`src/rtl/graphics_compositor_if.sv`:
```
// Pixel-side bundle of the compositor: layer/palette inputs from the layer generators,
// VGA pins, beam position and game ticks back out.
interface graphics_compositor_if #(
  parameter int unsigned NUM_LAYERS = 4,
  parameter int unsigned CONV       = 0
);
  logic [NUM_LAYERS-1:0]   i_layer;
  logic [6*NUM_LAYERS-1:0] i_palette;
  logic [5:0]              i_bg_color;
  logic [NUM_LAYERS-1:0]   i_collide_mask_a;
  logic [NUM_LAYERS-1:0]   i_collide_mask_b;
  logic                    i_game_start_pulse;
  logic                    o_hsync;
  logic                    o_vsync;
  logic [1:0]              o_red;
  logic [1:0]              o_green;
  logic [1:0]              o_blue;
  logic [9-CONV:0]         o_hpos;
  logic [9-CONV:0]         o_vpos;
  logic                    o_frame_tick;
  logic                    o_game_tick;
  logic                    o_game_tick_r;
  logic                    o_row_tick;
  logic                    o_collision;
  logic                    o_collision_pulse;

  modport master (
    output i_layer, i_palette, i_bg_color, i_collide_mask_a, i_collide_mask_b,
           i_game_start_pulse,
    input  o_hsync, o_vsync, o_red, o_green, o_blue, o_hpos, o_vpos, o_frame_tick,
           o_game_tick, o_game_tick_r, o_row_tick, o_collision, o_collision_pulse
  );

  modport slave (
    input  i_layer, i_palette, i_bg_color, i_collide_mask_a, i_collide_mask_b,
           i_game_start_pulse,
    output o_hsync, o_vsync, o_red, o_green, o_blue, o_hpos, o_vpos, o_frame_tick,
           o_game_tick, o_game_tick_r, o_row_tick, o_collision, o_collision_pulse
  );
endinterface

```
`src/rtl/graphics_compositor.sv`:
```
// VGA back end: timing counters, 2-stage priority compositor with per-layer palette,
// frame/game/row ticks and masked sticky collision detection.
module graphics_compositor #(
  parameter int unsigned H_DISPLAY  = 640,
  parameter int unsigned H_FRONT    = 16,
  parameter int unsigned H_SYNC     = 96,
  parameter int unsigned H_BACK     = 48,
  parameter int unsigned V_DISPLAY  = 480,
  parameter int unsigned V_FRONT    = 10,
  parameter int unsigned V_SYNC     = 2,
  parameter int unsigned V_BACK     = 33,
  parameter int unsigned SYNC_NEG   = 1,
  parameter int unsigned NUM_LAYERS = 4,
  parameter int unsigned TICK_DIV   = 3,
  parameter int unsigned ROW_BIT    = 5,
  parameter int unsigned CONV       = 0
) (
  input logic                   clk,
  input logic                   rst,
  graphics_compositor_if.slave  bus
);
  localparam int unsigned HTotal   = H_DISPLAY + H_FRONT + H_SYNC + H_BACK;
  localparam int unsigned VTotal   = V_DISPLAY + V_FRONT + V_SYNC + V_BACK;
  localparam int unsigned HSyncBeg = H_DISPLAY + H_FRONT;
  localparam int unsigned VSyncBeg = V_DISPLAY + V_FRONT;
  localparam int unsigned WinW     = (NUM_LAYERS > 1) ? $clog2(NUM_LAYERS) : 1;
  localparam int unsigned DivW     = (TICK_DIV > 1) ? $clog2(TICK_DIV) : 1;
  localparam logic        SyncIdle = 1'(SYNC_NEG);

  logic [9:0]      hpos_q, vpos_q;
  logic            h_end, v_end;
  logic            hs_raw, vs_raw, disp_raw;
  logic [WinW-1:0] win_d, win_q;
  logic            any_q, de_q, hs1_q, vs1_q;
  logic [5:0]      rgb_d, rgb_q;
  logic            hsync_q, vsync_q;
  logic            frame_q, game_tick, game_r_q;
  logic [DivW-1:0] div_q;
  logic            vbit_q, row_q;
  logic [NUM_LAYERS-1:0] a_hit, b_hit;
  logic            cross_hit, hit, coll_d, coll_q, pulse_q;

  assign h_end    = (hpos_q == 10'(HTotal - 1));
  assign v_end    = (vpos_q == 10'(VTotal - 1));
  assign hs_raw   = ({1'b0, hpos_q} >= 11'(HSyncBeg)) && ({1'b0, hpos_q} < 11'(HSyncBeg + H_SYNC));
  assign vs_raw   = ({1'b0, vpos_q} >= 11'(VSyncBeg)) && ({1'b0, vpos_q} < 11'(VSyncBeg + V_SYNC));
  assign disp_raw = ({1'b0, hpos_q} < 11'(H_DISPLAY)) && ({1'b0, vpos_q} < 11'(V_DISPLAY));

  always_ff @(posedge clk or posedge rst) begin
    if (rst) begin
      hpos_q <= '0;
      vpos_q <= '0;
    end else begin
      hpos_q <= h_end ? 10'd0 : hpos_q + 10'd1;
      if (h_end) vpos_q <= v_end ? 10'd0 : vpos_q + 10'd1;
    end
  end

  // Highest set bit wins: later iterations overwrite lower indices.
  always_comb begin
    win_d = '0;
    for (int unsigned k = 0; k < NUM_LAYERS; k++) begin
      if (bus.i_layer[k]) win_d = WinW'(k);
    end
  end

  always_comb begin
    rgb_d = '0;
    if (de_q) rgb_d = any_q ? bus.i_palette[int'(win_q) * 6 +: 6] : bus.i_bg_color;
  end

  always_ff @(posedge clk or posedge rst) begin
    if (rst) begin
      win_q   <= '0;
      any_q   <= 1'b0;
      de_q    <= 1'b0;
      hs1_q   <= 1'b0;
      vs1_q   <= 1'b0;
      rgb_q   <= '0;
      hsync_q <= SyncIdle;
      vsync_q <= SyncIdle;
    end else begin
      win_q   <= win_d;
      any_q   <= |bus.i_layer;
      de_q    <= disp_raw;
      hs1_q   <= hs_raw;
      vs1_q   <= vs_raw;
      rgb_q   <= rgb_d;
      hsync_q <= hs1_q ^ SyncIdle;
      vsync_q <= vs1_q ^ SyncIdle;
    end
  end

  assign game_tick = frame_q && (div_q == DivW'(TICK_DIV - 1));

  always_ff @(posedge clk or posedge rst) begin
    if (rst) begin
      frame_q  <= 1'b0;
      div_q    <= '0;
      game_r_q <= 1'b0;
      vbit_q   <= 1'b0;
      row_q    <= 1'b0;
    end else begin
      frame_q  <= h_end && v_end;
      if (frame_q) div_q <= game_tick ? '0 : div_q + DivW'(1);
      game_r_q <= game_tick;
      vbit_q   <= vpos_q[ROW_BIT];
      row_q    <= vpos_q[ROW_BIT] & ~vbit_q;
    end
  end

  assign a_hit = bus.i_layer & bus.i_collide_mask_a;
  assign b_hit = bus.i_layer & bus.i_collide_mask_b;

  // A layer in both masks only collides when some other layer is lit as well.
  always_comb begin
    cross_hit = 1'b0;
    for (int unsigned i = 0; i < NUM_LAYERS; i++) begin
      for (int unsigned j = 0; j < NUM_LAYERS; j++) begin
        if (i != j && a_hit[i] && b_hit[j]) cross_hit = 1'b1;
      end
    end
    hit = disp_raw && (cross_hit || ((|(a_hit & b_hit)) &&
          ((bus.i_layer & (bus.i_layer - NUM_LAYERS'(1))) != '0)));
    coll_d = coll_q;
    if (bus.i_game_start_pulse) coll_d = 1'b0;
    else if (hit)               coll_d = 1'b1;
  end

  always_ff @(posedge clk or posedge rst) begin
    if (rst) begin
      coll_q  <= 1'b0;
      pulse_q <= 1'b0;
    end else begin
      coll_q  <= coll_d;
      pulse_q <= coll_d & ~coll_q;
    end
  end

  assign bus.o_hpos            = hpos_q[9:CONV];
  assign bus.o_vpos            = vpos_q[9:CONV];
  assign bus.o_hsync           = hsync_q;
  assign bus.o_vsync           = vsync_q;
  assign bus.o_red             = rgb_q[5:4];
  assign bus.o_green           = rgb_q[3:2];
  assign bus.o_blue            = rgb_q[1:0];
  assign bus.o_frame_tick      = frame_q;
  assign bus.o_game_tick       = game_tick;
  assign bus.o_game_tick_r     = game_r_q;
  assign bus.o_row_tick        = row_q;
  assign bus.o_collision       = coll_q;
  assign bus.o_collision_pulse = pulse_q;
endmodule

```
`src/flat_wrapper.sv`:
```
// flat-port wrapper written by rule: the top's interface ports become plain ports
module graphics_compositor_flat 
#(
  parameter int unsigned H_DISPLAY  = 640,
  parameter int unsigned H_FRONT    = 16,
  parameter int unsigned H_SYNC     = 96,
  parameter int unsigned H_BACK     = 48,
  parameter int unsigned V_DISPLAY  = 480,
  parameter int unsigned V_FRONT    = 10,
  parameter int unsigned V_SYNC     = 2,
  parameter int unsigned V_BACK     = 33,
  parameter int unsigned SYNC_NEG   = 1,
  parameter int unsigned NUM_LAYERS = 4,
  parameter int unsigned TICK_DIV   = 3,
  parameter int unsigned ROW_BIT    = 5,
  parameter int unsigned CONV       = 0
)
  (clk, rst, bus_i_layer, bus_i_palette, bus_i_bg_color, bus_i_collide_mask_a, bus_i_collide_mask_b, bus_i_game_start_pulse, bus_o_hsync, bus_o_vsync, bus_o_red, bus_o_green, bus_o_blue, bus_o_hpos, bus_o_vpos, bus_o_frame_tick, bus_o_game_tick, bus_o_game_tick_r, bus_o_row_tick, bus_o_collision, bus_o_collision_pulse);
  graphics_compositor_if #(.NUM_LAYERS(NUM_LAYERS), .CONV(CONV)) bus_i ();
  input logic clk;
  input logic rst;
  input wire logic [$bits(bus_i.i_layer)-1:0] bus_i_layer;
  input wire logic [$bits(bus_i.i_palette)-1:0] bus_i_palette;
  input wire logic [$bits(bus_i.i_bg_color)-1:0] bus_i_bg_color;
  input wire logic [$bits(bus_i.i_collide_mask_a)-1:0] bus_i_collide_mask_a;
  input wire logic [$bits(bus_i.i_collide_mask_b)-1:0] bus_i_collide_mask_b;
  input wire logic [$bits(bus_i.i_game_start_pulse)-1:0] bus_i_game_start_pulse;
  output wire logic [$bits(bus_i.o_hsync)-1:0] bus_o_hsync;
  output wire logic [$bits(bus_i.o_vsync)-1:0] bus_o_vsync;
  output wire logic [$bits(bus_i.o_red)-1:0] bus_o_red;
  output wire logic [$bits(bus_i.o_green)-1:0] bus_o_green;
  output wire logic [$bits(bus_i.o_blue)-1:0] bus_o_blue;
  output wire logic [$bits(bus_i.o_hpos)-1:0] bus_o_hpos;
  output wire logic [$bits(bus_i.o_vpos)-1:0] bus_o_vpos;
  output wire logic [$bits(bus_i.o_frame_tick)-1:0] bus_o_frame_tick;
  output wire logic [$bits(bus_i.o_game_tick)-1:0] bus_o_game_tick;
  output wire logic [$bits(bus_i.o_game_tick_r)-1:0] bus_o_game_tick_r;
  output wire logic [$bits(bus_i.o_row_tick)-1:0] bus_o_row_tick;
  output wire logic [$bits(bus_i.o_collision)-1:0] bus_o_collision;
  output wire logic [$bits(bus_i.o_collision_pulse)-1:0] bus_o_collision_pulse;
  assign bus_i.i_layer = bus_i_layer;
  assign bus_i.i_palette = bus_i_palette;
  assign bus_i.i_bg_color = bus_i_bg_color;
  assign bus_i.i_collide_mask_a = bus_i_collide_mask_a;
  assign bus_i.i_collide_mask_b = bus_i_collide_mask_b;
  assign bus_i.i_game_start_pulse = bus_i_game_start_pulse;
  assign bus_o_hsync = bus_i.o_hsync;
  assign bus_o_vsync = bus_i.o_vsync;
  assign bus_o_red = bus_i.o_red;
  assign bus_o_green = bus_i.o_green;
  assign bus_o_blue = bus_i.o_blue;
  assign bus_o_hpos = bus_i.o_hpos;
  assign bus_o_vpos = bus_i.o_vpos;
  assign bus_o_frame_tick = bus_i.o_frame_tick;
  assign bus_o_game_tick = bus_i.o_game_tick;
  assign bus_o_game_tick_r = bus_i.o_game_tick_r;
  assign bus_o_row_tick = bus_i.o_row_tick;
  assign bus_o_collision = bus_i.o_collision;
  assign bus_o_collision_pulse = bus_i.o_collision_pulse;
  graphics_compositor #(.H_DISPLAY(H_DISPLAY), .H_FRONT(H_FRONT), .H_SYNC(H_SYNC), .H_BACK(H_BACK), .V_DISPLAY(V_DISPLAY), .V_FRONT(V_FRONT), .V_SYNC(V_SYNC), .V_BACK(V_BACK), .SYNC_NEG(SYNC_NEG), .NUM_LAYERS(NUM_LAYERS), .TICK_DIV(TICK_DIV), .ROW_BIT(ROW_BIT), .CONV(CONV)) u_core (.clk(clk), .rst(rst), .bus(bus_i));
endmodule
```
`config.mk`:
```
export PLATFORM = asap7
export DESIGN_NAME = graphics_compositor_flat
export DESIGN_NICKNAME = d
export VERILOG_FILES = /design/src/rtl/graphics_compositor_if.sv /design/src/rtl/graphics_compositor.sv /design/src/flat_wrapper.sv
export SDC_FILE = /design/constraint.sdc
export NUM_CORES = 1
export LEC_CHECK = 0
export BUFFER_PORTS_ARGS = -buffer_cell BUFx3_ASAP7_75t_R
export CORE_MARGIN = 2
export CORE_UTILIZATION = 55
export CORNER = WC
export CTS_CLUSTER_SIZE = 24
export DETAILED_ROUTE_END_ITERATION = 8
export PLACE_DENSITY_LB_ADDON = 0.15
export SLEW_MARGIN = 20
export SYNTH_ARGS = -nofsm -noshare
export SYNTH_HDL_FRONTEND = slang
export SYNTH_SLANG_ARGS = --single-unit
export TNS_END_PERCENT = 5
```
`constraint.sdc`:
```
# times in ps, capacitances in fF
create_clock -name clk -period 770 [get_ports clk]
set_input_delay 77 -clock clk [delete_from_list [all_inputs] [get_ports clk]]
set_output_delay 77 -clock clk [all_outputs]
set_load 1 [all_outputs]
```
==> flow_summary_export.csv <==
group,metric,value,unit
clock_network,cts_max_level,2,
logic_synthesis,yosysUniqueCellTypes,33,
timing,finalSetupTns,0,ps
logic_synthesis,avgSynthCellArea,0.136,sq um
logic_synthesis,yosysTopAreaCell,"DFFASRHQNx1",
timing,slew_headroom,41.8,%
clock_network,numClockSinks,42,
drt,dr.max_layer_used,"M5",
timing,finalWorstSetupSlack,234,ps
timing,fin_worst_skew,11.3,ps
final_layout,drive_above_1_share,38.7,%
global_routing,grt_pass1_wl,1190,microns
drt,drtAntennaViolNets,0,
final_layout,n_antenna_cell,0,
logic_synthesis,synthFlopType,"DFFASRHQNx1",
drt,drtPass1Iterations,3,
place,pre_cts_ws,246,ps
final_layout,fin_cells,428,
timing,finalCritPeriodShare,69.6,%
critical_path,critical_path.max_stage_delay,131,ps
timing,drv_slew,0,
timing,rsz0062_at_grt,"no",
timing,tightest_slew,186,ps
floorplan,pin_count,79,
logic_synthesis,synthTopCellsByCount,"53 x INVx1, 42 x DFFASRHQNx1, 22 x NAND2x1, 21 x OR3x1, 17 x OA211x2",
timing,fin_crit,536,ps
global_routing,grt_pass1_vias,2522,
clock_network,worstSkewPairLatency,83,ps
place,gp_congestion,0.558,
hold_path,hold_path_class,"primary input to flip-flop",
drt,m2_length,256,microns
critical_path,critical_path_class,"flip-flop to flip-flop",
drt,avgRoutedWirePerCell,1.73,microns
floorplan,rows,28,
final_layout,final_cell_area,44.7,sq um
critical_path,cpMostUsedCell,"OR5x1",
floorplan,die_h,12.0,microns
drt,wl_m3,334,microns
logic_synthesis,syn_area,35.0,sq um
outcome,status,"complete, no violations",
clock_network,cts-root-buf,"BUFx2",
drt,wl_m4,80,microns
logic_synthesis,netlist_instances,257,
critical_path,start_kind,"flip-flop",
global_routing,grt_start_max_net_pins,29,
drt,drtIter0Drc,90,
power,cellLeakagePower,501,nW
drt,drc,0,
floorplan,die_w,12.0,microns
timing,finalHoldViolCount,0,
critical_path,critical_path.endpoint_type,"flip-flop",
clock_network,post-cts-setup-buffers,0,
floorplan,dieArea,143,sq um
clock_network,clkSlewWorstSetupHoldPaths,60,ps
timing,fmax,1870,MHz
logic_synthesis,yosysMostFrequentCell,"INVx1",
logic_synthesis,synth_area_leaders,"DFFASRHQNx1 46%, INVx1 6.6%, OA211x2 5.7%",
global_routing,grt_use_total,6.11,%
logic_synthesis,yosysWarnings,1,
final_layout,nets,416,
logic_synthesis,synth_top_area_share,45.5,%
critical_path,arrival,594,ps
final_layout,finish.utilization,75.0,%
timing,setup_viol,0,
clock_network,cts-buffers-inserted,5,
critical_path,cpLargestDelayFamily,"simple AND/OR/NAND/NOR gates",
logic_synthesis,ys_async_sr_fraction,100,%
logic_synthesis,synth-seq-cells,42,
place,placed_cells,419,
critical_path,path_max_fanout,10,
drt,vias,2718,
clock_network,ctsLongestPathBuffers,2,
global_routing,grt_overflow,0,
clock_network,cts_tree,"done",
logic_synthesis,yosysSeqAreaShare,45.5,%
floorplan,initial_core_util,58.7,%
critical_path,required,828,ps
drt,wirelength,741,microns
place,placed_area,44.1,sq um
drt,viasPerCell,6.35,
critical_path,crit_buf_inv,0,
place,port_buffers,78,
floorplan,core_area,59.6,sq um
power,p_per_area,1690,nW/um^2
job,maxCapViolCount,0,
power,vdd.ir_drop.worst,0.000610,V
final_layout,syn_to_final_growth,27.9,%
place,dp_hpwl,614,microns
critical_path,cp_slowest_cell,"OR5x1",
critical_path,path_cells,"OR5x1 > OR5x1 > OR4x2 > XNOR2x2",
==> cell families (layout without fill, tap and decap cells) <==
| family | after synthesis | in the layout | share of synthesized area, % |
|---|---|---|---|
| AOI/OAI and AO/OA | 49 | 49 | 16.5 |
| buffers and inverters | 69 | 143 | 10.6 |
| and+or+nand+nor | 86 | 86 | 22.8 |
| DFF | 42 | 42 | 45.5 |
| adders and majority gates | 1 | 1 | 0.375 |
| xor gates and xnor gates | 9 | 9 | 4.13 |
| other | 1 | 42 | 0.125 |
==> final timing paths <==
check                      cells after the start                    to            startpoint  slack, ps
max                                            4  u_core.bus.o_vpos[8]  u_core.bus.o_hpos[0]        234
min                                            3       u_core.rgb_q[3]     bus_i_bg_color[3]         16
max reg2reg                                    4  u_core.bus.o_vpos[8]  u_core.bus.o_hpos[0]        234
min reg2reg                                    0    u_core.bus.o_vsync          u_core.vs1_q         61
max in group asynchronous                      4    u_core.bus.o_vsync                   rst        536
min in group asynchronous                      3  u_core.bus.o_hpos[5]                   rst         27
==> layout by cell type, fill, tap and decap left out, types with 2 or more instances in the layout <==
master / netlist / layout
AO33x2: 2 / 2
BUFx3: 0 / 78
OA211x2: 17 / 17
OAI21x1: 2 / 2
AND2x2: 8 / 8
OR2x2: 4 / 4
DFFASRHQNx1: 42 / 42
OR3x1: 21 / 21
TIEHIx1: 1 / 42
AND5x1: 2 / 2
INVx2: 1 / 2
OA21x2: 3 / 3
AND3x1: 11 / 11
OR4x2: 5 / 5
BUFx2: 12 / 9
INVx1: 53 / 52
OR5x1: 3 / 3
NOR2x1: 3 / 3
OR4x1: 5 / 5
XNOR2x2: 8 / 8
AO21x1: 11 / 11
AO222x2: 2 / 2
AOI21x1: 7 / 7
NAND2x1: 22 / 22
==> worst register-to-register path, stage delays in order, from the launching register on <==
cell         delay (ps)
DFFASRHQNx1         130
OR5x1               121
OR5x1               133
OR4x2                84
XNOR2x2              46
==> layer usage <==
metal,vias up,global-route usage [%]
M2,1432,12.9
M5,0,3.70
M3,196,10.8
M4,49,2.82
M6,0,0
M7,-,0
M1,1041,-
==> power by group <==
part           switching [mW]  internal (mW)  leakage [nW]
Clock                  0.0162        0.00720          8.13
Sequential           0.000613         0.0347          91.5
Combinational         0.00703        0.00922           402
==> state kept, by name, indices dropped and copies added (netlist names) <==
name,flops
u_core.bus.o_frame_tick,1
u_core.div_q,2
u_core.bus.o_row_tick,1
u_core.bus.o_vsync,1
u_core.bus.o_hpos,10
u_core.bus.o_vpos,10
u_core.bus.o_game_tick_r,1
u_core.de_q,1
u_core.vs1_q,1
u_core.bus.o_hsync,1
u_core.hs1_q,1
u_core.any_q,1
u_core.bus.o_collision_pulse,1
u_core.bus.o_collision,1
u_core.rgb_q,6
u_core.win_q,2
u_core.vbit_q,1
==> per-stage QoR <==
| stage | hold WS (ps) | power, mW |
|---|---|---|
| 2_1_floorplan | 61.9 | 0.0460 |
| 3_3_place_gp | 62.0 | 0.0531 |
| 3_5_place_dp | 62.6 | 0.0532 |
| 4_1_cts | 0.696 | 0.0758 |
| 5_1_grt | 10.5 | 0.0786 |
| 6_report | 16.3 | 0.0755 |
==> timing repair <==
action                                  in CTS  in global routing
endpoints found under the setup margin       0                  0
resized for setup                            0                  0
hold buffers                                 0                  1
endpoints found under the hold margin        0                 12
==> layout make-up <==
class                      count  area [sq um]
inverter                      54          2.39
tie                           42          1.84
timing repair buffer          81          7.04
clock inverter                 2         0.160
multi-input combinational    145          15.3
fill                         315          14.9
clock buffer                   6         0.437
tap                           56          1.63
sequential                    42          15.9
No activity file was read; power rests on OpenSTA's default activity.
